$ cat src/rtl/spi_controller.sv
`default_nettype none
// ============================================================================
// Module   : spi_controller
// Brief    : SPI master, mode 0 (sck idles low, sampled on rising), MSB first.
//            Frames one DATA_WIDTH-bit transfer with ce and lead/trail gaps.
// Revision : 1.0  initial release
// ============================================================================
module spi_controller #(
  parameter int DATA_WIDTH  = 8,
  parameter int HALF_PERIOD = 2
) (
  input  logic                  clk,
  input  logic                  reset,
  input  logic                  start,
  input  logic [DATA_WIDTH-1:0] tx_data,
  input  logic                  sdi,
  output logic                  sck,
  output logic                  sdo,
  output logic                  ce,
  output logic                  busy,
  output logic                  done,
  output logic [DATA_WIDTH-1:0] rx_data
);

  localparam int HW = (HALF_PERIOD > 1) ? $clog2(HALF_PERIOD) : 1;
  localparam int BW = $clog2(DATA_WIDTH);
  localparam logic [HW-1:0] H_LAST = HW'(HALF_PERIOD - 1);
  localparam logic [BW-1:0] B_LAST = BW'(DATA_WIDTH - 1);

  typedef enum logic [2:0] {
    S_IDLE  = 3'd0,
    S_LEAD  = 3'd1,
    S_HIGH  = 3'd2,
    S_LOW   = 3'd3,
    S_TRAIL = 3'd4
  } state_t;

  state_t                state_q, state_d;
  logic [HW-1:0]         hcnt_q, hcnt_d;
  logic [BW-1:0]         bcnt_q, bcnt_d;
  logic [DATA_WIDTH-1:0] tx_sh_q, tx_sh_d;
  logic [DATA_WIDTH-1:0] rx_sh_q, rx_sh_d;
  logic [DATA_WIDTH-1:0] rx_data_q, rx_data_d;
  logic                  done_q, done_d;
  logic                  phase_end;

  assign phase_end = (hcnt_q == H_LAST);

  always_comb begin
    state_d   = state_q;
    hcnt_d    = hcnt_q;
    bcnt_d    = bcnt_q;
    tx_sh_d   = tx_sh_q;
    rx_sh_d   = rx_sh_q;
    rx_data_d = rx_data_q;
    done_d    = 1'b0;

    if (state_q != S_IDLE) begin
      hcnt_d = phase_end ? '0 : hcnt_q + 1'b1;
    end

    case (state_q)
      S_IDLE: begin
        if (start) begin
          tx_sh_d = tx_data;
          rx_sh_d = '0;
          bcnt_d  = '0;
          hcnt_d  = '0;
          state_d = S_LEAD;
        end
      end
      S_LEAD: begin
        if (phase_end) state_d = S_HIGH;
      end
      S_HIGH: begin
        if (phase_end) begin
          rx_sh_d = {rx_sh_q[DATA_WIDTH-2:0], sdi};
          if (bcnt_q == B_LAST) begin
            state_d = S_TRAIL;
          end else begin
            // Next bit is shifted up now so sdo is valid from the first LOW cycle.
            bcnt_d  = bcnt_q + 1'b1;
            tx_sh_d = {tx_sh_q[DATA_WIDTH-2:0], 1'b0};
            state_d = S_LOW;
          end
        end
      end
      S_LOW: begin
        if (phase_end) state_d = S_HIGH;
      end
      S_TRAIL: begin
        if (phase_end) begin
          rx_data_d = rx_sh_q;
          done_d    = 1'b1;
          state_d   = S_IDLE;
        end
      end
      default: state_d = S_IDLE;
    endcase
  end

  always_ff @(posedge clk) begin
    if (reset) begin
      state_q   <= S_IDLE;
      hcnt_q    <= '0;
      bcnt_q    <= '0;
      tx_sh_q   <= '0;
      rx_sh_q   <= '0;
      rx_data_q <= '0;
      done_q    <= 1'b0;
    end else begin
      state_q   <= state_d;
      hcnt_q    <= hcnt_d;
      bcnt_q    <= bcnt_d;
      tx_sh_q   <= tx_sh_d;
      rx_sh_q   <= rx_sh_d;
      rx_data_q <= rx_data_d;
      done_q    <= done_d;
    end
  end

  assign sck     = (state_q == S_HIGH);
  assign busy    = (state_q != S_IDLE);
  assign ce      = busy;
  assign sdo     = ((state_q == S_LEAD) || (state_q == S_HIGH) || (state_q == S_LOW))
                   ? tx_sh_q[DATA_WIDTH-1] : 1'b0;
  assign done    = done_q;
  assign rx_data = rx_data_q;

endmodule
`default_nettype wire

$ cat config.mk
export PLATFORM = asap7
export DESIGN_NAME = spi_controller
export DESIGN_NICKNAME = d
export VERILOG_FILES = /design/src/rtl/spi_controller.sv
export SDC_FILE = /design/constraint.sdc
export NUM_CORES = 1
export LEC_CHECK = 0
export BUFFER_PORTS_ARGS = -buffer_cell BUFx2_ASAP7_75t_R
export CORE_AREA = 1.2 1.2 8.1 8.3
export CORNER = TC
export DETAILED_ROUTE_END_ITERATION = 16
export DIE_AREA = 0 0 9.3 9.5
export GPL_TIMING_DRIVEN = 0
export PLACE_DENSITY = 0.87
export SLEW_MARGIN = 15
export SYNTH_ARGS = -nofsm -noshare
export SYNTH_HDL_FRONTEND = slang
export SYNTH_SLANG_ARGS = --single-unit
$ cat constraint.sdc
# times in ps, capacitances in fF
create_clock -name clk -period 200 [get_ports clk]
set_input_delay 0 -clock clk [delete_from_list [all_inputs] [get_ports clk]]
set_output_delay 0 -clock clk [all_outputs]
set_load 5 [all_outputs]
==> results of run 1 <==
## cell usage in the layout, fill, tap and decap left out, types with 4 or more instances in the layout
| master | n |
|---|---|
| OR5x1 | 8 |
| NAND2x1 | 8 |
| BUFx2 | 35 |
| OAI22x1 | 8 |
| BUFx3 | 13 |
| OA211x2 | 17 |
| BUFx6f | 19 |
| BUFx12f | 4 |
| AND2x2 | 10 |
| INVx1 | 24 |
| OR3x1 | 4 |
| AND3x1 | 11 |
| OA21x2 | 10 |
| DFFHQNx1 | 32 |
## cell type report
cell class	count	area, sq um
clock buffer	7	1.01
multi-input combinational	105	12.3
sequential	32	9.33
timing repair buffer	51	5.00
buffer	16	2.26
fill	207	13.9
inverter	24	1.05
clock inverter	1	0.0729
tap	50	1.46
## synth_stat cells (2+ instances only)
master / instances
AND2x2: 12
AND3x1: 12
AO21x1: 2
AOI211x1: 2
AOI21x1: 2
BUFx2: 6
BUFx3: 3
BUFx4f: 2
BUFx6f: 6
DFFHQNx1: 32
INVx1: 24
NAND2x1: 9
NAND2x2: 2
NOR2x1: 4
OA211x2: 17
OA21x2: 10
OA31x2: 3
OAI21x1: 2
OAI22x1: 8
OR3x1: 4
OR5x1: 8
## power by group through the flow
stage / Sequential, uW / Clock, uW / Combinational (uW)
floorplan: 237 / 0 / 180
global placement: 238 / 0 / 207
detailed placement: 238 / 0 / 208
CTS: 229 / 169 / 272
global route: 230 / 175 / 305
finish: 230 / 168 / 296
## worst min-delay path by stage
stage / to / cells after the start
2_1_floorplan: hcnt_q / 2
3_3_place_gp: state_q[2] / 2
3_5_place_dp: state_q[2] / 2
4_1_cts: hcnt_q / 5
5_1_grt: hcnt_q / 5
6_report: hcnt_q / 5
## metal layers
layer / routed length (um) / up-vias / share of wire, % / track usage [%]
M1: - / 731 / - / -
M2: 211 / 978 / 40 / 17.2
M3: 254 / 131 / 48 / 14.2
M4: 47 / 19 / 8.8 / 2.51
M5: 18 / 0 / 3.4 / 2.81
M6: 0 / 0 / 0 / 0
M7: 0 / - / 0 / 0
## cell families after synthesis
| group | synth area share (%) |
|---|---|
| flip-flops | 39.2 |
| buffers and inverters | 12.0 |
| AND/OR/NAND/NOR | 24.4 |
| AO/OA/AOI/OAI | 24.4 |
## per-stage QoR
| step | worst slack (ps) | instances | power, uW | hold slack [ps] |
|---|---|---|---|---|
| 2_1_floorplan | -24.8 | 177 | 418 | 12.7 |
| 3_3_place_gp | -46.9 | 250 | 445 | 24.7 |
| 3_5_place_dp | -46.9 | 250 | 446 | 24.3 |
| 4_1_cts | -34.6 | 282 | 670 | 4.59 |
| 5_1_grt | -48.2 | 286 | 710 | 3.36 |
| 6_report | -41.9 | 286 | 694 | 4.58 |
## what timing repair did
item | in CTS | in global routing
hold buffers | 8 | 0
endpoints found under the setup margin | 34 | 35
setup buffers | 11 | 4
endpoints found under the hold margin | 6 | 0
gates resized for setup | 29 | 4
gates cloned | 6 | 0
pin swaps | 10 | 15
## registers in the layout, summed over array words and instances (netlist names)
name     cells
rx_data      8
done         1
hcnt_q       1
bcnt_q       3
tx_sh_q      8
rx_sh_q      8
state_q      3
## worst max-delay path: cells and delay by family (launching register included)
family / cells / cell delay [ps]
flops: 1 / 66
simple gates: 2 / 53
buf+inv: 2 / 68
compound gates: 2 / 53
==> flow_summary.yaml, run 1 <==
floorplan:
  row_count: 25
  die-area_sq_um: 88.4
  die_h_um: 9.50
  ios: 25
  initial_utilization_pct: 51.4
  die_x_um: 9.30
  core_sq_um: 46.3
timing:
  worstMarginPinSlew_ps: 78.2
  drv_slew: 0
  finalHoldViolations: 0
  fin_crit_sh_pct: 121
  rsz0062_at_grt: "true"
  clock_skew_ps: 5.19
  max-slew-margin-rel_pct: 75.6
  min_period_ps: 242
  setup_violations: 35
  setup_slack_ps: -41.9
  fmax_mhz: 4130
  finalSetupTns_ps: -966
cells_and_area:
  fin_util_pct: 70.1
  area_growth_pct: 36.3
  antenna_cells: 0
  nets: 247
  stdcell_area_sq_um: 32.4
  final_layout_size_suffix_gt1_share_pct: 53.8
clock_tree:
  root_buffer: "BUFx2"
  clock_path_buffers: 2
  clock_sinks: 32
  cts_tree: "done"
  clk_latency_ps: 53
  numCtsBuffers: 5
  path_clk_slew_ps: 33
  cts_max_level: 2
worst_setup_path:
  cp_max_fo: 8
  worstSetupPathType: "flip-flop to flip-flop"
  regToRegStartpoint: "state_q[2]"
  worstRegToRegCells: 6
  reg2reg_slack_ps: -42
  crit_chain: "BUFx6f, NOR2x2, AOI211x1, BUFx3, OR5x1, OA211x2"
  endpoint: "tx_sh_q[6]"
  critPathMaxStageDelay_ps: 66
  cp.arrival_ps: 294
  end_kind: "flip-flop"
  crit_path_top_delay_cell: "DFFHQNx1"
  required_ps: 252
  cp-startpoint: "state_q[2]"
  reg2reg_to: "tx_sh_q[6]"
  start_kind: "flip-flop"
synthesis:
  synth_seq_cells: 32
  synth_area_per_cell_sq_um: 0.135
  synth-main-ff-cell: "DFFHQNx1"
  synth_area_leaders: "DFFHQNx1 (39%), OA211x2 (8.3%), OAI22x1 (4.9%)"
  ys_warn_count: 1
  synth.cell_area_sq_um: 23.8
  synth_async_sr_flop_share_pct: 0
  ys_seq_area_share_pct: 39.2
  yosysTopAreaCell: "DFFHQNx1"
  synthCells: 177
  syn-num-nets: 189
  synth_top_area_share_pct: 39.2
  ys_types: 28
routing:
  drtIter0Drc: 60
  first_pass_iters: 3
  routedWlPerCell_um: 1.86
  vias: 1859
  postRouteAntennaNets: 0
  drc: 0
  avgViaCountPerCell: 6.50
  wl_um: 532
run_status:
  violations: "setup timing"
  status: "finished, violations left"
power_and_ir_drop:
  p_per_area_mw_per_mm2: 21400
  pwr-share-seq_pct: 33.1
  p_sw_share_pct: 31.7
  p_clk_share_pct: 24.3
  pwr-share-comb_pct: 42.6
  p_switching_uw: 220
  peakVddDrop_uv: 5800
  leakagePower_uw: 0.0350
  p_int_uw: 474
worst_hold_path:
  hp-start: "start"
  min_path_type: "input pin to flip-flop"
global_route:
  grt_max_degree: 12
  grt_pass1_wl_um: 835
  grt_pass1_vias: 1711
  grt_usage_pct: 7.56
  grt-ovfl-total: 0
run:
  max-cap-violations: 0
place:
  place_congestion: 0.509
  dpl.hpwl_um: 294
  placed_area_sq_um: 27.5
  portBuffers: 23
Power figures use the tool's default switching activity.
==> run 2: changes to the inputs <==
--- a/config.mk
+++ b/config.mk
@@ -13,2 +13,3 @@
 export GPL_TIMING_DRIVEN = 0
+export MAX_ROUTING_LAYER = M5
 export PLACE_DENSITY = 0.87
==> constraint.sdc (replaced) <==
# times in ps, capacitances in fF
create_clock -name clk -period 200 [get_ports clk]
set_input_delay 30 -clock clk [delete_from_list [all_inputs] [get_ports clk]]
set_output_delay 30 -clock clk [all_outputs]
set_load 5 [all_outputs]
==> run 2 against run 1 <==
Compared with the run above:
- the run still ends with setup timing unresolved
- clock skew decreased by 0.40 ps
- sequential share of layout area is 0.19 points lower
- fmax shrank 2.9%
- global-route usage up 1.1 points
- final area rose by 0.67%
- worst setup slack worse by 7.3 ps
- first-iteration DRC count is 23% lower
- clock power about the same
- sequential power about the same
- combinational power down 6%
- flip-flop and latch count is the same
- critical path type is now flip-flop to primary output
- highest routed layer unchanged
==> flow_summary.yaml, run 2 (synthesis gave the netlist of run 1 again) <==
run_status:
  status: "finished, violations left"
  violations: "setup timing"
clock_tree:
  cts_tree: "done"
  numCtsBuffers: 5
  clock_sinks: 32
  cts_max_level: 2
  clock_path_buffers: 2
  clk_latency_ps: 54
  root_buffer: "BUFx2"
  path_clk_slew_ps: 34
timing:
  worstMarginPinSlew_ps: 82.8
  setup_slack_ps: -49.2
  max-slew-margin-rel_pct: 74.1
  rsz0062_at_grt: "true"
  clock_skew_ps: 4.79
  finalHoldViolations: 0
  drv_slew: 0
  setup_violations: 34
  fmax_mhz: 4010
  min_period_ps: 249
  fin_crit_sh_pct: 125
power_and_ir_drop:
  leakagePower_uw: 0.0366
  p_per_area_mw_per_mm2: 20800
  p_int_uw: 462
  p_sw_share_pct: 32.1
  pwr-share-comb_pct: 41.1
  peakVddDrop_uv: 4740
  p_clk_share_pct: 25.0
  p_switching_uw: 218
  pwr-share-seq_pct: 33.9
  power_uw: 680
worst_setup_path:
  critPathMaxStageDelay_ps: 60
  cp_max_fo: 10
  worstSetupPathType: "flip-flop to primary output"
  start_kind: "flip-flop"
  cpMostUsedCell: "BUFx6f"
  end_kind: "primary output"
  required_ps: 170
  cp.arrival_ps: 219
  crit_path_top_delay_cell: "DFFHQNx1"
  crit_chain: "BUFx6f, BUFx6f, NAND2x2, BUFx3, BUFx6f"
cells_and_area:
  nets: 248
  area_growth_pct: 37.2
  most-common-layout-cells: "DFFHQNx1 (32), BUFx2 (28), INVx1 (23)"
  antenna_cells: 0
  nFillCells: 193
  final_common_cell: "DFFHQNx1"
  final_layout_size_suffix_gt1_share_pct: 54.0
place:
  place_congestion: 0.517
  portBuffers: 23
  dpl.hpwl_um: 296
  place_ws_ps: -48.2
floorplan:
  ios: 25
  die_x_um: 9.30
  initial_utilization_pct: 51.4
  die-area_sq_um: 88.4
  die_h_um: 9.50
  core_sq_um: 46.3
  row_count: 25
run:
  max-cap-violations: 0
global_route:
  grt_pass1_vias: 1661
  grt-ovfl-total: 0
  grt_max_degree: 12
  grt_usage_pct: 8.66
  grt_pass1_wl_um: 743
routing:
  routedWlPerCell_um: 1.90
  drtIter0Drc: 46
  first_pass_iters: 3
  vias: 1900
  drc: 0
  postRouteAntennaNets: 0
  avgViaCountPerCell: 6.62
  wl_um: 545
worst_hold_path:
  min_path_type: "input pin to flip-flop"
==> run 2: final cells by class <==
cell class                      count  area (sq um)  area share, %
Inverter                           24          1.06           3.26
Sequential cell                    32          9.33           28.6
Clock inverter                      1        0.0729          0.223
Timing Repair Buffer               52          5.18           15.8
Buffer                             15          2.23           6.83
Tap cell                           50          1.46           4.46
Clock buffer                        7          1.01           3.08
Multi-Input combinational cell    106          12.3           37.7
==> run 2: worst paths after layout <==
kind / end / startpoint / cells after the start / slack, ps
setup reg to reg: tx_sh_q[5] / state_q[2] / 6 / -48
setup / recovery: ce / state_q[1] / 5 / -49
hold / removal: hcnt_q / start / 3 / 3
hold reg to reg: bcnt_q[2] / bcnt_q[2] / 1 / 57
==> run 2: repair_timing <==
item | 4_1_cts | 5_1_grt
setup endpoints to repair | 34 | 34
endpoints found under the hold margin | 3 | 0
hold buffers | 1 | 0
gates cloned | 1 | 4
setup buffers | 10 | 15
pin swaps | 5 | 10
gates resized for setup | 16 | 14
==> run 2: power by group through the flow <==
stage	Clock (uW)	Sequential, uW	Combinational (uW)
global placement	0	238	208
global route	177	231	288
CTS	169	230	246
detailed placement	0	238	208
finish	170	230	279
floorplan	0	237	181
==> run 2: per-stage QoR <==
step	hold slack [ps]	instance area (sq um)	utilization (%)	setup TNS, ps	instances
final	3.15	32.7	70.6	-1386	287
after global routing	1.61	32.7	70.6	-1613	287
after CTS	2.95	30.2	65.3	-1168	269
after detailed placement	54.3	27.5	59.5	-803	250
after global placement	54.5	27.5	59.5	-765	250
after floorplan	42.7	24.4	-	-405	177
==> run 2: worst max-delay path: cells and delay by family (launching register included) <==
family	cells	cell delay [ps]
buffers and inverters	4	87
flip-flops	1	60
AND/OR/NAND/NOR	1	15
==> run 2: routing by layer <==
layer	vias to the layer above	track usage, %	wire length [um]
M7	-	-	0
M6	0	-	0
M5	0	3.49	22
M4	24	1.83	49
M3	129	13.0	268
M2	1011	14.2	205
M1	736	-	-
==> run 3: changes to the inputs <==
- clock period: 200 -> 204 ps (I/O delays scaled with it)
==> run 3 against run 2 <==
Compared with the run above:
- the run still ends with setup timing unresolved
- global-route usage increased by 1.2 points
- clock power decreased by 2%
- critical path depth unchanged
- routed wire length increased by 1.7%
- sequential power decreased by 2%
- worst setup slack improved by 3.0 ps
- critical endpoint unchanged
- largest power group unchanged
- highest routed layer unchanged
==> flow_summary.yaml, run 3 (synthesis gave the netlist of run 1 again) <==
run_status:
  status: "finished, violations left"
  violations: "setup timing"
clock_tree:
  numCtsBuffers: 5
  clock_sinks: 32
  clk_latency_ps: 54
  root_buffer: "BUFx2"
  cts_max_level: 2
  cts_tree: "done"
  clock_path_buffers: 2
  path_clk_slew_ps: 34
worst_hold_path:
  hold_path_depth: 3
  min_path_type: "input pin to flip-flop"
  hp-start: "start"
  hold_end: "hcnt_q"
timing:
  rsz0062_at_grt: "true"
  min_period_ps: 250
  fmax_mhz: 4000
  setup_violations: 34
  setup_slack_ps: -46.3
  finalHoldViolations: 0
  worstMarginPinSlew_ps: 66.4
  drv_slew: 0
  hold_ws_ps: 2.98
  max-slew-margin-rel_pct: 79.3
  clock_skew_ps: 5.63
  finalSetupTns_ps: -1057
  fin_crit_sh_pct: 123
power_and_ir_drop:
  peakVddDrop_uv: 5510
  p_per_area_mw_per_mm2: 20900
  power_uw: 673
  leakagePower_uw: 0.0353
worst_setup_path:
  worstRegToRegCells: 6
  cp-startpoint: "state_q[2]"
  start_kind: "flip-flop"
  required_ps: 173
  end_kind: "primary output"
  cp.arrival_ps: 220
  regToRegStartpoint: "state_q[0]"
  reg2reg_slack_ps: -43
  reg2reg_to: "tx_sh_q[1]"
  cp_max_fo: 4
  worstSetupPathType: "flip-flop to primary output"
floorplan:
  die-area_sq_um: 88.4
  core_sq_um: 46.3
  die_x_um: 9.30
  row_count: 25
  die_h_um: 9.50
  initial_utilization_pct: 51.4
  ios: 25
place:
  dpl.hpwl_um: 294
  place_ws_ps: -42.9
  place_congestion: 0.529
  portBuffers: 23
routing:
  first_pass_iters: 2
  wl_um: 554
  vias: 1934
  routedWlPerCell_um: 1.96
  drc: 0
  top_layer: "M5"
  avgViaCountPerCell: 6.83
  postRouteAntennaNets: 0
  wl_m3_um: 274
  wl_m4_um: 54
  drtIter0Drc: 31
  wl_m2_um: 209
cells_and_area:
  final_common_cell: "DFFHQNx1"
  area_growth_pct: 35.4
  most-common-layout-cells: "DFFHQNx1 (32), BUFx2 (28), INVx1 (23)"
  multiInputGateArea_sq_um: 12.3
  final-seq-area_sq_um: 9.33
  nFillCells: 197
  nets: 244
  antenna_cells: 0
  final_layout_size_suffix_gt1_share_pct: 53.2
global_route:
  grt_pass1_vias: 1695
  grt_max_degree: 12
  grt_pass1_wl_um: 840
  grt_usage_pct: 9.86
  grt-ovfl-total: 0
run:
  max-cap-violations: 0
-- run 3: cell count changes in the layout (fill, tap and decap cells not counted) --
cell    delta
BUFx3      -3
AND2x2     +1
AND2x4     -1
BUFx4      -1
-- run 3: area by class of cell --
cell class,count,share of cell area (%)
Buffer,16,7.19
Clock buffer,7,3.12
Clock inverter,1,0.226
Inverter,24,3.30
Multi-Input combinational cell,106,38.0
Sequential cell,32,28.9
Tap cell,50,4.52
Timing Repair Buffer,47,14.7
-- run 3: critical path, cell delays in order, from the launching register on --
cell and delay [ps]:
DFFHQNx1 67, AND2x4 30, BUFx12f 18, NAND2x2 12, BUFx3 20, BUFx6f 18
-- run 3: worst max-delay path by stage --
stage	endpoint	slack [ps]	depth (start not counted)
2_1_floorplan	tx_sh_q[1]	-21	4
3_3_place_gp	tx_sh_q[1]	-43	4
3_5_place_dp	tx_sh_q[1]	-43	4
4_1_cts	ce	-46	6
5_1_grt	ce	-54	5
6_report	ce	-46	5
-- run 3: repair_timing --
item                                    CTS  global route
setup buffers                            16             6
gates resized for setup                  18             9
pin swaps                                10             7
hold endpoints to repair                  3             0
cloned                                    3             1
hold buffers                              1             0
endpoints found under the setup margin   34            34
-- run 3: stage by stage --
stage | utilization, % | cells | instance area [sq um]
floorplan | - | 177 | 24.4
detailed placement | 59.4 | 250 | 27.5
finish | 69.6 | 283 | 32.2
global route | 69.6 | 283 | 32.2
CTS | 68.0 | 278 | 31.5
global placement | 59.4 | 250 | 27.5
-- run 3: power breakdown --
group	total (uW)	switching, uW	internal (uW)
Combinational	281	138	143
Sequential	226	7.95	218
Clock	166	70.4	95.8
Total	673	217	457
-- run 3: metal layers --
| metal | vias to the layer above | GRT usage [%] |
|---|---|---|
| M2 | 1038 | 16.3 |
| M3 | 148 | 15.4 |
| M5 | 0 | 2.67 |
| M6 | 0 | - |
| M1 | 727 | - |
| M7 | - | - |
| M4 | 21 | 2.33 |
